`src/rtl/mat_mult_pkg.sv`:
```
`default_nettype none
// ============================================================================
//  Module   : mat_mult_pkg
//  Purpose  : Shared definitions for the mat_mult engine and its scheduler:
//             scheduler state encoding, operand/dimension width helpers and
//             the 3-bit MAC mode codes understood by mat_mult.
//  Ports    : none (package)
//  Revision : 1.0  initial release
// ============================================================================
package mat_mult_pkg;

  // Scheduler FSM encoding
  typedef enum logic [1:0] {
    IDLE  = 2'd0,
    START = 2'd1,
    BUSY  = 2'd2
  } sched_state_t;

  // Dimension field width for a maximum matrix size of 'bands'
  function automatic int aw_f(input int bands);
    return (bands > 1) ? $clog2(bands) : 1;
  endfunction

  // Operand word width (integer + fractional bits)
  function automatic int dw_f(input int i_width, input int f_width);
    return i_width + f_width;
  endfunction

  // MAC modes shared with mat_mult
  localparam logic [2:0] c_MAC_MODE_MUL     = 3'd0;  // plain product
  localparam logic [2:0] c_MAC_MODE_ACC     = 3'd1;  // accumulate into result
  localparam logic [2:0] c_MAC_MODE_SUB     = 3'd2;  // subtract from result
  localparam logic [2:0] c_MAC_MODE_TRANS   = 3'd3;  // mat1 transposed
  localparam logic [2:0] c_MAC_MODE_SYMM    = 3'd4;  // symmetric output (upper only)

endpackage
`default_nettype wire

```
`src/rtl/mat_mult_sched_rr_arbiter.sv`:
```
`default_nettype none
// ============================================================================
//  Module   : rr_arbiter
//  Purpose  : Combinational round-robin pick over N_REQ request bits. The
//             search starts at i_rr_ptr and wraps modulo N_REQ.
//  Ports    : i_req     - request vector
//             i_rr_ptr  - index with highest priority this cycle
//             o_grant   - one-hot winner (all zero when no request)
//             o_idx     - binary index of the winner
//             o_any     - at least one request present
//  Revision : 1.0  initial release
// ============================================================================
module rr_arbiter #(
  parameter  int N_REQ = 4,
  localparam int c_IW  = (N_REQ > 1) ? $clog2(N_REQ) : 1
) (
  input  logic [N_REQ-1:0] i_req,
  input  logic [c_IW-1:0]  i_rr_ptr,
  output logic [N_REQ-1:0] o_grant,
  output logic [c_IW-1:0]  o_idx,
  output logic             o_any
);

  // rr_ptr is always < N_REQ, so ptr+k never exceeds 2*N_REQ-2 and one
  // conditional subtraction is enough to wrap.
  function automatic int f_wrap(input int v);
    return (v >= N_REQ) ? (v - N_REQ) : v;
  endfunction

  always_comb begin
    o_grant = '0;
    o_idx   = '0;
    o_any   = 1'b0;
    for (int k = 0; k < N_REQ; k++) begin
      if (!o_any && i_req[f_wrap(int'(i_rr_ptr) + k)]) begin
        o_any                             = 1'b1;
        o_idx                             = c_IW'(f_wrap(int'(i_rr_ptr) + k));
        o_grant[f_wrap(int'(i_rr_ptr) + k)] = 1'b1;
      end
    end
  end

endmodule
`default_nettype wire

```
`src/rtl/mat_mult_sched.sv`:
```
`default_nettype none
// ============================================================================
//  Module   : mat_mult_sched
//  Purpose  : Round-robin scheduler sharing one mat_mult engine between
//             N_REQ requesters. Latches the winner's dims/mode, pulses
//             eng_start, steers the winner's operand streams to the engine
//             and returns eng_done as a per-requester req_done pulse.
//  Ports    : clk, rst (sync, active low)
//             req/req_rows/req_cols/req_cols2/req_mode - per-requester jobs
//             req_mat1/2, req_mat1/2_valid             - per-requester operands
//             req_done/req_err                         - completion / reject
//             grant_valid/grant_id                     - current owner
//             eng_*                                    - engine side
//  Options  : MM_SCHED_TIMEOUT_EN - BUSY watchdog of TIMEOUT_CYCLES that
//             aborts the engine and reports req_err to the owner.
//  Revision : 1.0  initial release
// ============================================================================
module mat_mult_sched
  import mat_mult_pkg::*;
#(
  parameter  int N_REQ          = 4,
  parameter  int I_WIDTH        = 16,
  parameter  int F_WIDTH        = 16,
  parameter  int SPECTRAL_BANDS = 103,
  parameter  int TIMEOUT_CYCLES = 2**20,
  localparam int c_AW = aw_f(SPECTRAL_BANDS),
  localparam int c_DW = dw_f(I_WIDTH, F_WIDTH),
  localparam int c_IW = (N_REQ > 1) ? $clog2(N_REQ) : 1
) (
  input  logic                    clk,
  input  logic                    rst,
  input  logic [N_REQ-1:0]        req,
  input  logic [N_REQ*c_AW-1:0]   req_rows,
  input  logic [N_REQ*c_AW-1:0]   req_cols,
  input  logic [N_REQ*c_AW-1:0]   req_cols2,
  input  logic [N_REQ*3-1:0]      req_mode,
  input  logic [N_REQ*c_DW-1:0]   req_mat1,
  input  logic [N_REQ*c_DW-1:0]   req_mat2,
  input  logic [N_REQ-1:0]        req_mat1_valid,
  input  logic [N_REQ-1:0]        req_mat2_valid,
  output logic [N_REQ-1:0]        req_done,
  output logic [N_REQ-1:0]        req_err,
  output logic                    grant_valid,
  output logic [c_IW-1:0]         grant_id,
  output logic                    eng_start,
  output logic [c_AW-1:0]         eng_rows,
  output logic [c_AW-1:0]         eng_cols,
  output logic [c_AW-1:0]         eng_cols2,
  output logic [2:0]              eng_mode,
  output logic [c_DW-1:0]         eng_mat1,
  output logic [c_DW-1:0]         eng_mat2,
  output logic                    eng_mat1_valid,
  output logic                    eng_mat2_valid,
  input  logic                    eng_done,
  output logic                    eng_abort
);

  if (N_REQ < 2 || N_REQ > 8 || TIMEOUT_CYCLES < 2) begin : g_param_err
    $error("mat_mult_sched: N_REQ must be 2..8 and TIMEOUT_CYCLES >= 2");
  end

  sched_state_t      r_state, w_state_nxt;
  logic [c_IW-1:0]   r_rr_ptr, w_rr_ptr_nxt;
  logic [c_IW-1:0]   r_grant_id, w_grant_id_nxt;
  logic              r_grant_valid, w_grant_valid_nxt;
  logic              r_eng_start, w_eng_start_nxt;
  logic [N_REQ-1:0]  r_req_done, w_req_done_nxt;
  logic [N_REQ-1:0]  r_req_err, w_req_err_nxt;
  logic [c_AW-1:0]   r_rows, r_cols, r_cols2;
  logic [c_AW-1:0]   w_rows_nxt, w_cols_nxt, w_cols2_nxt;
  logic [2:0]        r_mode, w_mode_nxt;

  logic [N_REQ-1:0]  w_arb_grant;
  logic [c_IW-1:0]   w_arb_idx;
  logic              w_arb_any;
  logic [c_AW-1:0]   w_cand_rows, w_cand_cols, w_cand_cols2;
  logic [2:0]        w_cand_mode;
  logic              w_dim_bad;

`ifdef MM_SCHED_TIMEOUT_EN
  localparam int c_TW = $clog2(TIMEOUT_CYCLES) + 1;
  logic [c_TW-1:0]   r_cnt, w_cnt_nxt;
  logic              r_eng_abort, w_eng_abort_nxt;
`endif

  function automatic logic [c_IW-1:0] f_next_ptr(input logic [c_IW-1:0] p);
    return (int'(p) == N_REQ - 1) ? '0 : (p + c_IW'(1));
  endfunction

  rr_arbiter #(
    .N_REQ    (N_REQ)
  ) u_arb (
    .i_req    (req),
    .i_rr_ptr (r_rr_ptr),
    .o_grant  (w_arb_grant),
    .o_idx    (w_arb_idx),
    .o_any    (w_arb_any)
  );

  assign w_cand_rows  = req_rows [int'(w_arb_idx)*c_AW +: c_AW];
  assign w_cand_cols  = req_cols [int'(w_arb_idx)*c_AW +: c_AW];
  assign w_cand_cols2 = req_cols2[int'(w_arb_idx)*c_AW +: c_AW];
  assign w_cand_mode  = req_mode [int'(w_arb_idx)*3    +: 3];

  // Compare in 32 bits: SPECTRAL_BANDS may equal 2**c_AW and not fit c_AW.
  assign w_dim_bad = (32'(w_cand_rows)  >= SPECTRAL_BANDS) ||
                     (32'(w_cand_cols)  >= SPECTRAL_BANDS) ||
                     (32'(w_cand_cols2) >= SPECTRAL_BANDS);

  always_comb begin
    w_state_nxt       = r_state;
    w_rr_ptr_nxt      = r_rr_ptr;
    w_grant_id_nxt    = r_grant_id;
    w_grant_valid_nxt = r_grant_valid;
    w_eng_start_nxt   = 1'b0;
    w_req_done_nxt    = '0;
    w_req_err_nxt     = '0;
    w_rows_nxt        = r_rows;
    w_cols_nxt        = r_cols;
    w_cols2_nxt       = r_cols2;
    w_mode_nxt        = r_mode;
`ifdef MM_SCHED_TIMEOUT_EN
    w_cnt_nxt         = r_cnt;
    w_eng_abort_nxt   = 1'b0;
`endif
    case (r_state)
      IDLE: begin
        if (w_arb_any) begin
          if (w_dim_bad) begin
            // Reject and move priority past the offender so it cannot
            // starve the others while it keeps its bad request up.
            w_req_err_nxt = w_arb_grant;
            w_rr_ptr_nxt  = f_next_ptr(w_arb_idx);
          end else begin
            w_grant_id_nxt    = w_arb_idx;
            w_grant_valid_nxt = 1'b1;
            w_rows_nxt        = w_cand_rows;
            w_cols_nxt        = w_cand_cols;
            w_cols2_nxt       = w_cand_cols2;
            w_mode_nxt        = w_cand_mode;
            w_state_nxt       = START;
          end
        end
      end
      START: begin
        w_eng_start_nxt = 1'b1;
        w_state_nxt     = BUSY;
`ifdef MM_SCHED_TIMEOUT_EN
        w_cnt_nxt       = '0;
`endif
      end
      BUSY: begin
        if (eng_done) begin
          w_req_done_nxt[r_grant_id] = 1'b1;
          w_grant_valid_nxt          = 1'b0;
          w_rr_ptr_nxt               = f_next_ptr(r_grant_id);
          w_state_nxt                = IDLE;
        end
`ifdef MM_SCHED_TIMEOUT_EN
        // Counter is about to reach TIMEOUT_CYCLES-1: abort this cycle.
        else if (r_cnt == c_TW'(TIMEOUT_CYCLES - 2)) begin
          w_eng_abort_nxt           = 1'b1;
          w_req_err_nxt[r_grant_id] = 1'b1;
          w_grant_valid_nxt         = 1'b0;
          w_rr_ptr_nxt              = f_next_ptr(r_grant_id);
          w_state_nxt               = IDLE;
        end else begin
          w_cnt_nxt = r_cnt + c_TW'(1);
        end
`endif
      end
      default: begin
        w_state_nxt       = IDLE;
        w_grant_valid_nxt = 1'b0;
      end
    endcase
  end

  always_ff @(posedge clk) begin
    if (!rst) begin
      r_state       <= IDLE;
      r_rr_ptr      <= '0;
      r_grant_id    <= '0;
      r_grant_valid <= 1'b0;
      r_eng_start   <= 1'b0;
      r_req_done    <= '0;
      r_req_err     <= '0;
      r_rows        <= '0;
      r_cols        <= '0;
      r_cols2       <= '0;
      r_mode        <= c_MAC_MODE_MUL;
`ifdef MM_SCHED_TIMEOUT_EN
      r_cnt         <= '0;
      r_eng_abort   <= 1'b0;
`endif
    end else begin
      r_state       <= w_state_nxt;
      r_rr_ptr      <= w_rr_ptr_nxt;
      r_grant_id    <= w_grant_id_nxt;
      r_grant_valid <= w_grant_valid_nxt;
      r_eng_start   <= w_eng_start_nxt;
      r_req_done    <= w_req_done_nxt;
      r_req_err     <= w_req_err_nxt;
      r_rows        <= w_rows_nxt;
      r_cols        <= w_cols_nxt;
      r_cols2       <= w_cols2_nxt;
      r_mode        <= w_mode_nxt;
`ifdef MM_SCHED_TIMEOUT_EN
      r_cnt         <= w_cnt_nxt;
      r_eng_abort   <= w_eng_abort_nxt;
`endif
    end
  end

  assign req_done    = r_req_done;
  assign req_err     = r_req_err;
  assign grant_valid = r_grant_valid;
  assign grant_id    = r_grant_id;
  assign eng_start   = r_eng_start;
  assign eng_rows    = r_rows;
  assign eng_cols    = r_cols;
  assign eng_cols2   = r_cols2;
  assign eng_mode    = r_mode;

  // Operand steering is purely combinational on the registered owner.
  assign eng_mat1       = req_mat1[int'(r_grant_id)*c_DW +: c_DW];
  assign eng_mat2       = req_mat2[int'(r_grant_id)*c_DW +: c_DW];
  assign eng_mat1_valid = r_grant_valid & req_mat1_valid[r_grant_id];
  assign eng_mat2_valid = r_grant_valid & req_mat2_valid[r_grant_id];

`ifdef MM_SCHED_TIMEOUT_EN
  assign eng_abort = r_eng_abort;
`else
  assign eng_abort = 1'b0;
`endif

endmodule
`default_nettype wire
```
`config.mk`:
```
export PLATFORM = ihp-sg13g2
export DESIGN_NAME = mat_mult_sched
export DESIGN_NICKNAME = d
export VERILOG_FILES = /design/src/rtl/mat_mult_pkg.sv /design/src/rtl/mat_mult_sched_rr_arbiter.sv /design/src/rtl/mat_mult_sched.sv
export SDC_FILE = /design/constraint.sdc
export NUM_CORES = 1
export LEC_CHECK = 0
export ABC_CLOCK_PERIOD_IN_PS = 3300
export BUFFER_PORTS_ARGS = -buffer_cell sg13g2_buf_2
export CORE_ASPECT_RATIO = 1.5
export CORE_MARGIN = 20
export CORE_UTILIZATION = 35
export CTS_BUF_LIST = sg13g2_buf_2
export CTS_CLUSTER_DIAMETER = 50
export DETAILED_ROUTE_END_ITERATION = 16
export HOLD_SLACK_MARGIN = 0.1
export PLACE_DENSITY_LB_ADDON = 0.08
export SLEW_MARGIN = 40
export SYNTH_ARGS = -nofsm -noshare
export SYNTH_HDL_FRONTEND = slang
export SYNTH_SLANG_ARGS = --single-unit
```
`constraint.sdc`:
```
create_clock -name clk -period 3.3 [get_ports clk]
set_input_delay 0.33 -clock clk [delete_from_list [all_inputs] [get_ports clk]]
set_output_delay 0.33 -clock clk [all_outputs]
set_load 0.01 [all_outputs]
```
==> metrics <==
CTS tree=built; worst hold path class=in -> reg; Req. time, crit path=3.43 ns; crit-path cells=nand2b_1 -> o21ai_1 -> a221oi_1 -> buf_4 -> buf_1 -> mux4_1 -> nor2_1 -> a21oi_2 -> nor4_2 -> buf_1 -> buf_1 -> nand2_1 -> a21oi_1; final net count=1232; initial antenna violation count=0; Final Hold Fails=0; via count=4903; Detailed Route WL=34.05 mm; CTS Root Cell=buf_2; CP peak stage delay=0.33 ns; first-pass GRT wire length=44.72 mm; Post-Syn Area=7345 sq um; Worst path top cell family by delay=buffers and inverters; Die W=158.3 um; Total Die Area=34410 sq um; area delta synth->final=61.39%; Post-CTS Setup Inserts=0; DR pass1 iterations=4; cts hold-fix bufs=0; Row Count=46; Remaining DRCs=0; DR iter-0 viols=239; Metal2 WL=15.77 mm; max-fanout violation count=0; critical path capture point type=flip-flop; Buf/Inv on CP=4; Startpoint Class=flip-flop; Clock transition at path regs=0.06 ns; Metal3 wire length=16.91 mm; Max-Cap Viols=0; total gr overflow=0; Min Hold Slack=0.2644 ns; IO Pins=470; Final Slew Violations=0; Initial Util=35.77%; P per Cell Area=298.2 nW/um^2; Buffers on Ports=468; clock sink total=40; Total GRT Usage=12.24%; Crit-path slowest cell=mux4_1; Worst Max-Slew Pin Slew=0.4461 ns; Mean Syn Cell Area=21.99 sq um; H-Tree Depth=3; largest net degree at the start of global routing=9; Tmin final=2.529 ns; Tapcell Cnt=0; Core Area=20530 sq um; fraction of layout cells with a size suffix above 1=56.43%; Peak VDD IR=4.627 mV; CP arrival=2.66 ns; Ys Warns=1; #FFs+latches synth=40; GP Congestion=0.6345; Rel. slew slack=82.21%; Routed wire per std cell=39.46 um; post-synth top area share=46.69%; largest cells by area after synthesis=mux4_1 (47%), dfrbpq_1 (27%), a21oi_1 (4.1%), nand2_1 (3.8%), nand2b_1 (3.3%); clk buf depth=2; Via density=5.681; vias in the first global route=5049; Setup-failing EPs final=0; Syn Inst Count=334; most used cell, CP=buf_1; setup TNS=0 ns; Synth cell types=30; Max Freq=395.4 MHz; DR WL Metal4=1.374 mm; Yosys top cell by area=mux4_1; DPL Wire Length=31.66 mm; status=finished, final reports clean; Fin Clk Skew=0.004609 ns; total CTS buffers=9; register area share after synthesis=26.68%; Post-DRT Antenna Nets=0; CP max FO=8; Clock Latency Late Sink=0.25 ns; Resized Gates After CTS=0; Ant. Diodes=0; RSZ-0062 raised after global routing=no; Crit Path Category=reg -> reg; fin crit share=76.65%; Die Y=217.4 um; LEAKAGE=0.6316 uW
==> Yosys cell counts, drive strengths merged <==
library cell	number
a21o	3
a21oi	36
a221oi	2
a22oi	4
and2	5
and3	2
buf	35
dfrbpq	40
inv	9
mux4	90
nand2	38
nand2b	28
nand3	7
nor2	10
nor2b	2
nor3	6
nor4	2
o21ai	11
or3	1
tiehi	1
tielo	1
xnor2	1
==> final cells by class <==
type                       instances  area [sq um]
fill                            1086          8678
tie                               41         297.6
multi-input combinational        248          4857
clock buffer                       9         81.65
inverter                           9         50.80
timing repair buffer             516          4607
sequential                        40          1960
==> report_power, final <==
part | switching (uW) | internal, uW | total, uW
combinational | 1010 | 1380 | 2380
clock | 101 | 53.7 | 155
sequential | 87.6 | 909 | 996
total | 1190 | 2340 | 3530
==> final timing paths <==
kind                       startpoint                        end  slack [ns]  depth (start not counted)
max reg2reg  r_rr_ptr[0]$_SDFFE_PN0P_  eng_cols2[0]$_SDFFE_PN0P_        0.77                         13
min reg2reg  eng_cols[2]$_SDFFE_PN0P_   eng_cols[2]$_SDFFE_PN0P_        0.31                          2
min                            req[0]      req_err[0]$_SDFF_PN0_        0.26                          2
max          r_rr_ptr[0]$_SDFFE_PN0P_  eng_cols2[0]$_SDFFE_PN0P_        0.77                         13
==> state kept, by name, indices dropped and copies added (netlist names), 3 cells and up <==
register and cells:
req_err 4, eng_cols2 7, eng_cols 7, eng_rows 7
req_done 4, eng_mode 3
==> cell families after synthesis <==
family / after synthesis / share of synthesized area [%]
flip-flops: 40 / 26.68
buffers and inverters: 44 / 6.991
other: 2 / 0.1976
AO/OA/AOI/OAI: 56 / 7.533
AND/OR/NAND/NOR: 101 / 11.71
XOR/XNOR: 1 / 0.1976
multiplexers: 90 / 46.69
==> metrics by stage <==
step	utilization (%)	setup WS [ns]	cells	instance area [sq um]	power, uW
floorplan	-	1.430	373	7628	2745
global placement	57.33	0.6660	854	11770	3368
detailed placement	57.33	0.5840	854	11770	3397
CTS	57.73	0.7060	863	11850	3554
global route	57.73	0.5222	863	11850	3720
finish	57.73	0.7707	863	11850	3534
==> metal layers <==
layer   track usage [%]  share of wire (%)  vias up
Metal2            28.44                 46     2275
Metal3            20.38                 50      163
Metal4           0.8856                4.0        0
Metal1                -                  -     2465
Metal5                0                  0        -
==> layout by cell type, fill, tap and decap left out, drive strengths merged <==
cell,instances
mux4,90
or3,1
nand2,38
a22oi,4
tielo,1
a21o,3
xnor2,1
nor4,2
o21ai,11
and3,2
and2,5
a221oi,2
nor3,6
tiehi,40
nand3,7
nor2b,2
inv,9
dfrbpq,40
buf,525
nor2,10
a21oi,36
nand2b,28
(Power assumes the default switching activity.)
